File: config.mk
export PLATFORM = asap7
export DESIGN_NAME = speed_ctrl
export DESIGN_NICKNAME = d
export VERILOG_FILES = /design/src/rtl/speed_pkg.sv /design/src/rtl/btn_debounce.sv /design/src/rtl/speed_ctrl.sv
export SDC_FILE = /design/constraint.sdc
export NUM_CORES = 1
export LEC_CHECK = 0
export BUFFER_PORTS_ARGS = -buffer_cell BUFx2_ASAP7_75t_R
export CAP_MARGIN = 20
export CORE_MARGIN = 0.75
export CORE_UTILIZATION = 45
export CORNER = TC
export CTS_BUF_LIST = BUFx4_ASAP7_75t_R
export DETAILED_ROUTE_END_ITERATION = 7
export PLACE_DENSITY_LB_ADDON = 0.25
export SYNTH_ARGS = -nofsm -noshare
export SYNTH_HDL_FRONTEND = slang
export SYNTH_SLANG_ARGS = --single-unit
File: constraint.sdc
# times in ps, capacitances in fF
create_clock -name clk -period 290 [get_ports clk]
set_clock_uncertainty 10 [all_clocks]
set_input_delay 14.5 -clock clk [delete_from_list [all_inputs] [get_ports clk]]
set_output_delay 14.5 -clock clk [all_outputs]
set_load 1 [all_outputs]
File: src/rtl/speed_pkg.sv
// -----------------------------------------------------------------------------
// speed_pkg
// Shared types and constants for the game-speed path. The speed controller
// produces a rate_t and the game clock divider consumes the same type, so both
// sides agree on the encoding: 00 is the fastest tick rate and 11 the slowest.
//
// Contents:
//   rate_t        2-bit rate select
//   RATE_*        named rate values (fastest, slowest, power-on default)
//   req_e         classification of the requests arriving in one cycle
//   rate_next()   saturating one-step move of a rate value
// -----------------------------------------------------------------------------
package speed_pkg;

  typedef logic [1:0] rate_t;

  localparam rate_t RATE_FASTEST = 2'b00;
  localparam rate_t RATE_SLOWEST = 2'b11;
  localparam rate_t RATE_DEFAULT = 2'b10;

  // Requests seen in one cycle. Opposing requests cancel each other.
  typedef enum logic [1:0] {
    REQ_NONE     = 2'b00,
    REQ_FASTER   = 2'b01,
    REQ_SLOWER   = 2'b10,
    REQ_CONFLICT = 2'b11
  } req_e;

  // Moves the rate one step in the requested direction and saturates at the
  // ends, so the rate can never wrap from 00 to 11 or back.
  function automatic rate_t rate_next(input rate_t cur, input req_e req);
    rate_t nxt;
    nxt = cur;
    case (req)
      REQ_FASTER: if (cur != RATE_FASTEST) nxt = cur - 2'd1;
      REQ_SLOWER: if (cur != RATE_SLOWEST) nxt = cur + 2'd1;
      default:    nxt = cur;
    endcase
    return nxt;
  endfunction

endpackage

File: src/rtl/btn_debounce.sv
// -----------------------------------------------------------------------------
// btn_debounce
// Cleans up one raw mechanical push-button. The raw level is brought into the
// clk domain with a two-flop synchroniser, then only accepted once it has held
// a new value for DEBOUNCE_CYCLES consecutive cycles. A single-cycle pulse is
// produced on an accepted rising level, so holding the button gives exactly
// one pulse and a release/re-press is needed for the next.
//
// Ports:
//   clk_i    system clock
//   rst_i    synchronous active-high reset, clears all state
//   btn_i    raw asynchronous button, high = pressed
//   press_o  one-cycle pulse when a press has been accepted
// -----------------------------------------------------------------------------
module btn_debounce #(
  parameter int DEBOUNCE_CYCLES = 1_000_000
) (
  input  logic clk_i,
  input  logic rst_i,
  input  logic btn_i,
  output logic press_o
);

  // Counter must be able to hold DEBOUNCE_CYCLES-1; keep at least one bit.
  localparam int CW = (DEBOUNCE_CYCLES > 1) ? $clog2(DEBOUNCE_CYCLES) : 1;
  localparam logic [CW-1:0] CNT_LAST = CW'(DEBOUNCE_CYCLES - 1);

  logic          sync1_q;
  logic          sync2_q;
  logic          level_q;
  logic          level_d;
  logic          levelDly_q;
  logic [CW-1:0] count_q;
  logic [CW-1:0] count_d;

  // The counter only runs while the synchronised input disagrees with the
  // accepted level; any cycle of agreement (a bounce) restarts it from zero.
  always_comb begin
    level_d = level_q;
    count_d = '0;
    if (sync2_q != level_q) begin
      if (count_q == CNT_LAST) begin
        level_d = sync2_q;
        count_d = '0;
      end else begin
        count_d = count_q + 1'b1;
      end
    end
  end

  // Synchroniser, debounce state and the delayed level used for edge detect.
  always_ff @(posedge clk_i) begin
    if (rst_i) begin
      sync1_q    <= 1'b0;
      sync2_q    <= 1'b0;
      level_q    <= 1'b0;
      levelDly_q <= 1'b0;
      count_q    <= '0;
    end else begin
      sync1_q    <= btn_i;
      sync2_q    <= sync1_q;
      level_q    <= level_d;
      levelDly_q <= level_q;
      count_q    <= count_d;
    end
  end

  assign press_o = level_q & ~levelDly_q;

endmodule

File: src/rtl/speed_ctrl.sv
// -----------------------------------------------------------------------------
// speed_ctrl
// Owns the 2-bit game speed setting that feeds the game clock divider. Two
// debounced push-buttons step the rate faster or slower, and when auto_en is
// high every AUTO_STEP scored points request one automatic faster step. The
// rate saturates at both ends and opposing requests in the same cycle cancel.
//
// Ports:
//   clk           system clock
//   rst           synchronous active-high reset
//   btn_faster    raw button, high = pressed, requests a faster rate
//   btn_slower    raw button, high = pressed, requests a slower rate
//   score_inc     one-cycle pulse per point scored
//   auto_en       level, enables the automatic speed-up
//   clk_rate      registered rate select (00 fastest .. 11 slowest)
//   rate_changed  registered, high in the first cycle clk_rate shows a new value
//   at_fastest    clk_rate is 00
//   at_slowest    clk_rate is 11
// -----------------------------------------------------------------------------
module speed_ctrl
  import speed_pkg::*;
#(
  parameter int    DEBOUNCE_CYCLES = 1_000_000,
  parameter int    AUTO_STEP       = 10,
  parameter rate_t RATE_RST        = RATE_DEFAULT
) (
  input  logic  clk,
  input  logic  rst,
  input  logic  btn_faster,
  input  logic  btn_slower,
  input  logic  score_inc,
  input  logic  auto_en,
  output rate_t clk_rate,
  output logic  rate_changed,
  output logic  at_fastest,
  output logic  at_slowest
);

  localparam int PW = $clog2(AUTO_STEP + 1);
  localparam logic [PW-1:0] POINTS_LIMIT = PW'(AUTO_STEP);

  logic          pressFaster;
  logic          pressSlower;
  logic [PW-1:0] points_q;
  logic [PW-1:0] points_d;
  logic          autoReq;
  req_e          req;
  rate_t         rate_q;
  rate_t         rate_d;
  logic          rateChanged_q;

  btn_debounce #(
    .DEBOUNCE_CYCLES(DEBOUNCE_CYCLES)
  ) u_deb_faster (
    .clk_i  (clk),
    .rst_i  (rst),
    .btn_i  (btn_faster),
    .press_o(pressFaster)
  );

  btn_debounce #(
    .DEBOUNCE_CYCLES(DEBOUNCE_CYCLES)
  ) u_deb_slower (
    .clk_i  (clk),
    .rst_i  (rst),
    .btn_i  (btn_slower),
    .press_o(pressSlower)
  );

  // Point counter: counts scored points while auto speed-up is enabled. The
  // point that would reach AUTO_STEP clears the counter and raises autoReq in
  // the same cycle. The counter clears even if that request gets cancelled by
  // a simultaneous slower press, so the next auto step needs a full AUTO_STEP.
  always_comb begin
    points_d = points_q;
    autoReq  = 1'b0;
    if (!auto_en) begin
      points_d = '0;
    end else if (score_inc) begin
      if (points_q + 1'b1 == POINTS_LIMIT) begin
        points_d = '0;
        autoReq  = 1'b1;
      end else begin
        points_d = points_q + 1'b1;
      end
    end
  end

  // Classify this cycle's requests, then apply the saturating step.
  always_comb begin
    req = REQ_NONE;
    case ({pressSlower, pressFaster | autoReq})
      2'b01:   req = REQ_FASTER;
      2'b10:   req = REQ_SLOWER;
      2'b11:   req = REQ_CONFLICT;
      default: req = REQ_NONE;
    endcase
    rate_d = rate_next(rate_q, req);
  end

  // Rate register plus a change flag that is only set when the stored value
  // really moves, so saturated or cancelled requests never pulse it.
  always_ff @(posedge clk) begin
    if (rst) begin
      rate_q        <= RATE_RST;
      rateChanged_q <= 1'b0;
      points_q      <= '0;
    end else begin
      rate_q        <= rate_d;
      rateChanged_q <= (rate_d != rate_q);
      points_q      <= points_d;
    end
  end

  assign clk_rate     = rate_q;
  assign rate_changed = rateChanged_q;
  assign at_fastest   = (rate_q == RATE_FASTEST);
  assign at_slowest   = (rate_q == RATE_SLOWEST);

endmodule

Word-level counts from Yosys, hierarchy flattened
Index checks and enable logic that the tools add are counted.
{"block": "op_classes", "div": 0, "n_reduce_logical": 7, "bitwise_logic": 8, "addsub": 5, "mux": 8, "order_cmp": 0, "multipliers": 0, "n_eq_ne": 13, "shift": 0}
{"op": "20-bit by 1-bit adder with 20-bit output (second input constant)", "count": 2}
{"op": "20-bit == test (second input constant)", "count": 2}
{"op": "2-bit == test (second input constant)", "count": 4}
{"op": "2-bit one-hot mux with 3 select lines", "count": 1}
{"op": "3-bit OR reduction", "count": 2}
{"op": "1-bit inverter", "count": 5}
{"op": "4-bit by 1-bit adder with 4-bit output (second input constant)", "count": 1}
{"op": "2-bit by 1-bit == test with 1-bit output (second input constant)", "count": 2}
{"op": "4-bit == test (second input constant)", "count": 1}
{"op": "2-bit two-way mux", "count": 2}
{"op": "4-bit two-way mux", "count": 1}
{"op": "2-bit one-hot mux with 2 select lines", "count": 1}
{"op": "2-bit AND reduction", "count": 2}
{"op": "1-bit two-way mux", "count": 3}
{"op": "2-bit by 1-bit adder with 2-bit output (second input constant)", "count": 1}
{"op": "1-bit bitwise AND", "count": 2}
{"op": "2-bit zero test", "count": 1}
{"op": "1-bit != test", "count": 2}
{"op": "2-bit != test", "count": 1}
{"op": "2-bit != test (second input constant)", "count": 1}
{"op": "2-bit nonzero test", "count": 1}
{"op": "2-bit OR reduction", "count": 1}
{"op": "2-bit by 1-bit subtractor with 2-bit output (second input constant)", "count": 1}
{"op": "1-bit bitwise OR", "count": 1}
{"block": "word_totals", "latch_bits": 0, "input_bits": 6, "output_inout_bits": 5, "ram_bits": 0, "register_bits": 55, "mem_count": 0, "rom_bits": 0}

Depth between registers and ports, before layout
Gate-level depths: netlist of the first run.
{"block": "logic_depth", "word_depth": 11, "mapped_depth": 7, "mapped_depth_nobuf": 5}

By module
A second synthesis of the first run with hierarchy kept.
{"block": "hier_totals", "hier_cells": 302, "area_unflattened_um2": 39.570}
{"mod": "btn_debounce", "cells_each": 125, "area_per_inst_um2": 16.709, "n_inst": 2}
{"mod": "speed_ctrl", "cells_each": 52, "area_per_inst_um2": 6.153, "n_inst": 1}

Worst setup path after synthesis of the first run
No wires, ideal clock.
{"block": "synth_timing", "path_type": "reg-to-reg", "start": "reg u_deb_faster.count_q[0]", "end": "reg u_deb_faster.count_q[17]", "required_time_ps": 262.7, "synth_period_minus_slack_ps": 322.9, "setup_time_ps": 17.3, "t_arrival_ps": 295.6, "stages_incl_launch_ff": 8, "setup_slack_ps": -32.9, "path_cell_list": "DFFHQNx1 OR5x1 BUFx2 OR4x1 BUFx3 OR4x1 XNOR2x2 AND2x2"}
{"block": "synth_between", "elab_chain_len": 2, "word_cells_on_any_way": 3}
{"element": "from (decl)", "line_no": "btn_debounce.sv:33", "source": "logic [CW-1:0] count_q;"}
{"element": "from (signal assigned)", "line_no": "btn_debounce.sv:64", "source": "count_q <= count_d;"}
{"element": "parallel branches: the longest is 2 deep, another holds 20-bit by 1-bit adder with 20-bit output"}
Parallel ways; which one is timed is not known.
A chain may end at the register's enable or synchronous reset.

Final worst setup path of the first run
{"block": "layout_timing", "start": "reg u_deb_faster.count_q[4]", "end": "reg u_deb_faster.count_q[14]"}
The elaborated chain is that of the path after synthesis.

==> results of run 1 <==
critical path: stages, from the launching register on:
cell	delay, ps
DFFHQNx1	58
OR5x1	53
OR4x1	52
BUFx6f	26
OR5x1	46
XNOR2x1	15
AND2x2	21
Yosys cell counts:
master,number,area (um2)
DFFHQNx1,55,16.04
AND3x1,30,2.624
INVx1,25,1.094
NAND2x1,25,2.187
AND2x2,20,1.750
OR3x1,18,1.575
NOR2x1,11,0.9623
OR4x1,10,1.021
OAI21x1,8,0.9331
OR2x2,8,0.6998
OR5x1,8,0.9331
AO21x1,6,0.5249
OA21x2,6,0.6124
XNOR2x2,6,0.9623
XOR2x2,6,0.9623
BUFx2,4,0.2916
OA211x2,4,0.4666
AND4x1,3,0.3062
AND5x1,2,0.2333
BUFx6f,2,0.2916
NOR3x1,2,0.3208
AND2x4,1,0.1458
AO32x1,1,0.1166
AOI21x1,1,0.1166
BUFx3,1,0.08748
XNOR2x1,1,0.1750
per-layer routing:
layer,GRT usage,vias to the layer above,part of all wire
M1,-,1024,-
M2,0.1519,1263,0.48
M3,0.1116,70,0.45
M4,0.01638,8,0.051
M5,0.01397,0,0.014
M6,0,0,0
M7,0,-,0
final cells by class:
class,instances,share of cell area
well taps,64,0.04287
clock buffers,5,0.01172
repair buffers,65,0.1296
inverters,25,0.02512
flip-flops and latches,55,0.3684
multi-input cells,177,0.4179
clock inverters,3,0.004354
report_power, final:
| group | switching (W) | total (W) | internal [W] |
|---|---|---|---|
| Clock | 0.0000696 | 0.000104 | 0.0000348 |
| Sequential | 0.00000132 | 0.000226 | 0.000225 |
| Combinational | 0.00000886 | 0.0000201 | 0.0000112 |
| Total | 0.0000798 | 0.000351 | 0.000271 |
how the worst min path moves through the flow:
| stage | start | endpoint | slack, ps |
|---|---|---|---|
| 5_1_grt | btn_faster | u_deb_faster.sync1_q$_SDFF_PP0_ | 13 |
| 2_1_floorplan | btn_faster | u_deb_faster.sync1_q$_SDFF_PP0_ | 11 |
| 4_1_cts | btn_faster | u_deb_faster.sync1_q$_SDFF_PP0_ | 11 |
| 6_report | btn_faster | u_deb_faster.sync1_q$_SDFF_PP0_ | 12 |
| 3_3_place_gp | btn_faster | u_deb_faster.sync1_q$_SDFF_PP0_ | 28 |
| 3_5_place_dp | btn_faster | u_deb_faster.sync1_q$_SDFF_PP0_ | 28 |
state kept, by name (all words and copies together) (netlist names), 2 cells and up:
| register | count |
|---|---|
| u_deb_faster.count_q | 20 |
| u_deb_slower.count_q | 20 |
| points_q | 4 |
| clk_rate | 2 |
metrics by stage:
| stage | instances | utilization | setup slack (ps) | area [um2] |
|---|---|---|---|---|
| finish | 394 | 0.5690 | -0.6845 | 43.54 |
| CTS | 391 | 0.5629 | -0.2625 | 43.07 |
| detailed placement | 369 | 0.5402 | -2.840 | 41.33 |
| global placement | 369 | 0.5402 | 0.9026 | 41.33 |
| global route | 394 | 0.5690 | -6.067 | 43.54 |
| floorplan | 264 | - | -29.91 | 35.94 |
cell families after synthesis:
logic type      count (synthesis)
xor+xnor                       13
buf+inv                        32
flops                          55
compound gates                 26
simple gates                  138
timing repair:
action                                 CTS  global route
endpoints found under the hold margin   12             0
setup endpoints to repair                3            16
setup buffers                            1             3
hold buffers                            13             0
gates resized for setup                  0             4
pin swaps                                3             7
==> run metrics, run 1 <==
outcome=finished with violations; violations in the final reports=negative setup slack; io pins=11; die footprint=107.6 um2; compound-cell area share of the yosys netlist=0.07819; CP startpoint=u_deb_faster.count_q[4]$_SDFF_PP0_; Worst Hold Slack=approximately 12 ps; Remaining Overflow, GRT=0; Clock Tree Buf Depth=2; Post-Syn Area=35.43 um2; Synth warnings=1; fin crit period=290.7 ps; Max-cap violations=0; DRC=0; Port-buffer cells=10; worst setup margin=-0.6845 ps; Nets=335; nature of the critical path endpoint=flop; CP Launch Type=flop; syn avg cell area=0.1342 um2; most frequent cells in the layout=DFFHQNx1 (55), BUFx3 (37), AND3x1 (30); worst setup path end=u_deb_faster.count_q[14]$_SDFF_PP0_; initial core utilization=0.4630; Final setup violation count=1; cts bufs inserted=5; WL M2=249 um; Sum Neg Setup Slack=-0.6845 ps; Final Routed Wirelength=514 um; P&R area growth vs syn=22.88%; TritonCTS clock tree=built; WL/cell=1.305 um; Simple-Gate Fraction of Synth Area=0.3601; total global-route track usage=0.06028; M3 WL=about 230 um; Clock transition at path regs=31 ps; Skew-Pair Late Insertion Delay=60 ps; n_diodes=0; sequential fraction of the synthesis area=0.4527; most common cell after layout, fill and taps aside=DFFHQNx1; final hold violation count=0; leakage power=45.01 nW; GP Congestion=around 0.54; Synth Register Bits=55; Register Area=16.04 um2; vias in the first global route=2192; starting DRC count in detailed routing=60; Final period util=1.002; Horiz. Die Dim=10.37 um; largest family of logic cells by synthesized area=simple AND/OR/NAND/NOR gates; Reg2Reg Launch Point=u_deb_faster.count_q[4]$_SDFF_PP0_; die height=between 10 and 15 um; slew at the pin with the worst max-slew slack=70.72 ps; adder-cell share of the synthesized area=0; Core Area=76.52 um2; count of final max-slew check failures=0; DRT antenna net count=0; Hold Path Class=in -> reg; hold path depth=5; worst rel slew slack=0.7790; FF-to-FF path depth=6; Total Power=0.0003509 W; capture point of the worst reg-to-reg path=u_deb_faster.count_q[14]$_SDFF_PP0_; clk sink count=55; DR WL M4=26 um; RSZ-0062 raised after global routing=true; DR vias=2365; footprint of the multi-input gates=18.20 um2; Synthesized Nets=270; xor/xnor share of the synthesized area=0.05926; first-pass GRT wire length=889 um; Pre-Repair DR Iteration Count=3; DP HPWL=382.3 um; worst-path maximum fanout=6; via density per instance=6.003; H-Tree Depth=2; FMAX=around 3400 MHz; Fill cells=402; Distinct cells, synth=26; FF-to-FF setup slack=-0.7 ps; post-synthesis instance total=264; clk root buf=BUFx4; pwr/cell area=8060 mW/mm2; largest net degree at the start of global routing=20; num rows=32; share of cells above drive strength 1=0.3818; Worst Path Arrival=331 ps; critical path class=reg -> reg; Req. time, crit path=approximately 330 ps; VDD IR max=2.456 mV
Note: power is estimated with default switching activity, not from simulation.
==> run 2: changes to the inputs <==
Settings changed: RECOVER_POWER set to 100.
==> run metrics, run 2 (synthesis results as in run 1) <==
most common cell after layout, fill and taps aside=DFFHQNx1; worst rel slew slack=0.7790 (unchanged); Max-cap violations=0 (unchanged); fin crit period=290.7 ps (unchanged); n_diodes=0 (unchanged); Worst Hold Slack=12.41 ps (unchanged); Horiz. Die Dim=10.37 um (unchanged); DR vias=2365 (unchanged); FMAX=3440 MHz (unchanged); CP peak stage delay=58 ps (about the same); share of cells above drive strength 1=0.3818 (unchanged); Pre-Repair DR Iteration Count=3 (unchanged); count of final max-slew check failures=0 (unchanged); Largest regs=u_deb_faster.count_q (20), u_deb_slower.count_q (20), points_q (4); die footprint=107.6 um2 (unchanged); nature of the critical path endpoint=flop; violations in the final reports=negative setup slack; Core Area=76.52 um2 (unchanged); num rows=32 (unchanged); slew at the pin with the worst max-slew slack=70.72 ps (unchanged); largest net degree at the start of global routing=20 (unchanged); total global-route track usage=0.06028 (unchanged); pwr/cell area=8062 mW/mm2 (about the same); vias in the first global route=2192 (unchanged); Remaining Overflow, GRT=0 (unchanged); VDD IR max=2.456 mV (unchanged); critical path class=reg -> reg; DP HPWL=382.3 um (unchanged); RSZ-0062 raised after global routing=true; most frequent cells in the layout=DFFHQNx1 (55), BUFx3 (36), AND3x1 (30); leakage power=44.94 nW (-0.15%); TritonCTS clock tree=built; FF-to-FF path depth=6 (unchanged); cts bufs inserted=5 (unchanged); WL/cell=1.305 um (unchanged); H-Tree Depth=2 (unchanged); DRT antenna net count=0 (unchanged); fin util=0.5688 (about the same); clk root buf=BUFx4; post-route insts no fill=394 (unchanged); Nets=335 (unchanged); io pins=11 (unchanged); starting DRC count in detailed routing=60 (unchanged); via density per instance=6.003 (unchanged); hold path depth=5 (unchanged); CP Launch Type=flop; Worst path most repeated cell=OR5x1; Skew-Pair Late Insertion Delay=60 ps (about the same); DRC=0 (unchanged); worst-path maximum fanout=6 (unchanged); critical path depth=6 (unchanged); GP Congestion=0.5377 (unchanged); CP Cell Sequence=OR5x1 > OR4x1 > BUFx6f > OR5x1 > XNOR2x1 > AND2x2; Final setup violation count=1 (unchanged); delay-heaviest family, CP=simple AND/OR/NAND/NOR gates; number of buffers and inverters on the critical path=1 (unchanged); clk sink count=55 (unchanged); die height=10.37 um (unchanged); initial core utilization=0.4630 (unchanged); P&R area growth vs syn=22.84% (about the same); Final period util=1.002 (unchanged); final hold violation count=0 (unchanged); slowest cell on the critical path=DFFHQNx1; Port-buffer cells=10 (unchanged); worst setup margin=-0.6845 ps (unchanged); Hold Path Class=in -> reg; Req. time, crit path=331 ps (about the same); Worst Path Arrival=331 ps (about the same); outcome=finished with violations; Clock transition at path regs=31 ps (about the same); Final Routed Wirelength=514 um (unchanged); first-pass GRT wire length=889 um (unchanged); Clock Tree Buf Depth=2 (unchanged); placed cells=369 (unchanged)
## run 2: power by group
part | switching [W] | internal [W] | total [W]
combinational | 0.00000886 | 0.0000112 | 0.0000201
sequential | 0.00000132 | 0.000225 | 0.000226
clock | 0.0000696 | 0.0000348 | 0.000104
## run 2: layout make-up
class | instances | area (um2)
Inverter | 25 | 1.094
Fill cell | 402 | 32.99
Sequential cell | 55 | 16.04
Clock inverter | 3 | 0.1895
Multi-Input combinational cell | 177 | 18.20
Timing Repair Buffer | 65 | 5.628
Tap cell | 64 | 1.866
Clock buffer | 5 | 0.5103
## run 2: metrics by stage
| stage | total power, W | worst slack [ps] | setup TNS (ps) | area [um2] |
|---|---|---|---|---|
| 6_report | 0.0003509 | -0.6845 | -0.6845 | 43.52 |
| 5_1_grt | 0.0003593 | -6.067 | -21.13 | 43.52 |
| 3_3_place_gp | 0.0002532 | 0.9026 | 0 | 41.33 |
| 2_1_floorplan | 0.0002484 | -29.91 | -450.6 | 35.94 |
| 3_5_place_dp | 0.0002533 | -2.840 | -2.840 | 41.33 |
| 4_1_cts | 0.0003533 | -0.2625 | -0.2625 | 43.07 |
## run 2: what timing repair did
action | in CTS | in global routing
setup buffers | 1 | 3
endpoints found under the hold margin | 12 | 0
pin swaps | 3 | 7
gates resized for setup | 0 | 4
hold buffers | 13 | 0
setup endpoints to repair | 3 | 16
## run 2: worst paths after layout
| kind | startpoint | end | slack (ps) |
|---|---|---|---|
| max | u_deb_faster.count_q[4]$_SDFF_PP0_ | u_deb_faster.count_q[14]$_SDFF_PP0_ | -0.7 |
| min | btn_faster | u_deb_faster.sync1_q$_SDFF_PP0_ | 12 |
| max reg2reg | u_deb_faster.count_q[4]$_SDFF_PP0_ | u_deb_faster.count_q[14]$_SDFF_PP0_ | -0.7 |
| min reg2reg | u_deb_faster.sync1_q$_SDFF_PP0_ | u_deb_faster.sync2_q$_SDFF_PP0_ | 37 |
## run 2: worst reg2reg max path: stages (launching register included)
cell      delay, ps
DFFHQNx1         58
OR5x1            53
OR4x1            52
BUFx6f           27
OR5x1            46
XNOR2x1          15
AND2x2           21
## run 2: per-layer routing
metal	track usage	wire length, um	part of all wire	up-vias
M5	0.01397	7	0.014	0
M2	0.1519	249	0.48	1263
M3	0.1116	232	0.45	70
M6	0	0	0	0
M1	-	-	-	1024
M4	0.01638	26	0.051	8
M7	0	0	0	-
==> run 3: changes to the inputs <==
Settings changed: CELL_PAD_IN_SITES_DETAIL_PLACEMENT set to 1, CELL_PAD_IN_SITES_GLOBAL_PLACEMENT set to 1.
==> run metrics, run 3 (synthesis results as in run 1) <==
via density per instance=6.086 (+1.4%); Skew-Pair Late Insertion Delay=59 ps (about the same); Sum Neg Setup Slack=-2.922 ps (-2.238 ps); total global-route track usage=0.06849 (+0.008208); switching power share of the total=0.2301 (+0.002583); RSZ-0062 raised after global routing=true; Clock Tree Buf Depth=2 (unchanged); worst-path maximum fanout=9 (+3); Port-buffer cells=10 (unchanged); die height=10.37 um (unchanged); Final setup violation count=5 (+4); M3 WL=287 um (+24%); most common cell after layout, fill and taps aside=DFFHQNx1; TritonCTS clock tree=built; footprint of the multi-input gates=18.28 um2 (+0.48%); CP peak stage delay=58 ps (about the same); Final period util=1.004 (+0.001700); DRC=0 (unchanged); DR vias=2410 (+1.9%); num rows=32 (unchanged); first-pass GRT wire length=1.002 mm (+13%); slowest cell on the critical path=DFFHQNx1; hold wc startpoint=btn_slower; WL M2=262 um (+5.2%); Final Routed Wirelength=582 um (+13%); VDD IR max=3.187 mV (+30%); CP startpoint=u_deb_faster.count_q[4]$_SDFF_PP0_; Worst Hold Slack=12.17 ps (-0.2377 ps); clk root buf=BUFx4; critical path class=reg -> reg; Hold Path Class=in -> reg; die footprint=107.6 um2 (unchanged); final hold violation count=0 (unchanged); clock share of power=0.299 (about the same); most frequent cells in the layout=DFFHQNx1 (55), BUFx3 (40), AND3x1 (30); fin util=0.5688 (unchanged); DR WL M4=24 um (-7.7%); FMAX=3434 MHz (-0.17%); CP Cell Sequence=OR5x1 > BUFx3 > NOR2x1 > AND5x2 > NOR3x1 > AND3x1; H-Tree Depth=2 (unchanged); Clock transition at path regs=31 ps (about the same); leakage power=44.54 nW (-0.89%); n_diodes=0 (unchanged); DRT antenna net count=0 (unchanged); number of buffers and inverters on the critical path=1 (unchanged); clk sink count=55 (unchanged); initial core utilization=0.4630 (unchanged); Req. time, crit path=339 ps (+8 ps); largest net degree at the start of global routing=20 (unchanged); count of final max-slew check failures=0 (unchanged); combinational share of power=0.057 (about the same); Net Sw Power=0.00008092 W (+1.4%); Total Power=0.0003517 W (+0.23%); Core Area=76.52 um2 (unchanged); Max-cap violations=0 (unchanged); Fill cells=566 (+41%); worst rel slew slack=0.7664 (-0.01259); Pre-Repair DR Iteration Count=3 (unchanged); GP Congestion=0.5388 (+0.20%); cts bufs inserted=5 (unchanged); Horiz. Die Dim=10.37 um (unchanged); DP HPWL=433.7 um (+13%); Internal Pwr Total=0.0002707 W (-0.11%); WL/cell=1.470 um (+13%); delay-heaviest family, CP=simple AND/OR/NAND/NOR gates; Worst Path Arrival=340 ps (+9 ps); io pins=11 (unchanged); CP Launch Type=flop; Remaining Overflow, GRT=0 (unchanged); Register Area=16.04 um2 (unchanged); worst setup margin=-1.178 ps (-0.4931 ps); outcome=finished with violations; Largest regs=u_deb_faster.count_q (20), u_deb_slower.count_q (20), points_q (4); post-route insts no fill=396 (+0.51%); vias in the first global route=2426 (+11%); fin crit period=291.2 ps (+0.4931 ps); pwr/cell area=8081 mW/mm2 (+0.23%); Nets=337 (+0.60%); starting DRC count in detailed routing=81 (+35%); placed cells=371 (+0.54%); sequential share of power=0.644 (about the same); nature of the critical path endpoint=flop; slew at the pin with the worst max-slew slack=74.74 ps (+4.030 ps); Reg2Reg Launch Point=u_deb_faster.count_q[4]$_SDFF_PP0_; violations in the final reports=negative setup slack; share of cells above drive strength 1=0.3855 (+0.003724); P&R area growth vs syn=22.84% (unchanged)
-- run 3: power groups by stage --
| stage | sequential [W] | clock [W] | combinational (W) |
|---|---|---|---|
| after floorplan | 0.000236 | 0 | 0.0000120 |
| after global placement | 0.000236 | 0 | 0.0000167 |
| after detailed placement | 0.000236 | 0 | 0.0000168 |
| after CTS | 0.000226 | 0.000107 | 0.0000194 |
| after global routing | 0.000226 | 0.000113 | 0.0000211 |
| final | 0.000226 | 0.000105 | 0.0000200 |
-- run 3: tightest hold or removal path, delay by kind of cell --
kind / cells / cell delay [ps]
and+or+nand+nor: 1 / 17
buffers and inverters: 4 / 66
-- run 3: cell type report --
cell class / instances / area share
tap: 64 / 0.04288
clock buffer: 5 / 0.01173
inverter: 25 / 0.02513
multi-input combinational: 178 / 0.4201
clock inverter: 3 / 0.004355
timing repair buffer: 66 / 0.1273
sequential: 55 / 0.3685
-- run 3: path summary, 6_finish.rpt --
| kind | end | slack, ps | depth (start not counted) |
|---|---|---|---|
| setup / recovery | u_deb_faster.count_q[6]$_SDFF_PP0_ | -1 | 6 |
| hold / removal | u_deb_slower.sync1_q$_SDFF_PP0_ | 12 | 5 |
| setup reg to reg | u_deb_faster.count_q[6]$_SDFF_PP0_ | -1 | 6 |
| hold reg to reg | u_deb_slower.sync2_q$_SDFF_PP0_ | 36 | 1 |
-- run 3: stage by stage --
stage               cell area, um2  setup slack [ps]
CTS                          43.03            -1.598
finish                       43.52            -1.178
global placement             41.45            0.4278
detailed placement           41.45            -4.096
floorplan                    35.94            -29.91
global route                 43.52            -7.327
-- run 3: layer usage --
| layer | global-route usage | up-vias | share of wire |
|---|---|---|---|
| M7 | 0 | - | 0 |
| M6 | 0 | 0 | 0 |
| M5 | 0.01513 | 0 | 0.014 |
| M4 | 0.01749 | 7 | 0.041 |
| M3 | 0.1419 | 55 | 0.49 |
| M2 | 0.1563 | 1317 | 0.45 |
| M1 | - | 1031 | - |
-- run 3: what timing repair did --
item                       CTS  global route
cloned                       0             1
setup endpoints to repair    1            19
setup buffers                0             3
pin swaps                    1            10
gates resized for setup      0             1
hold buffers                12             1
hold endpoints to repair    12             1
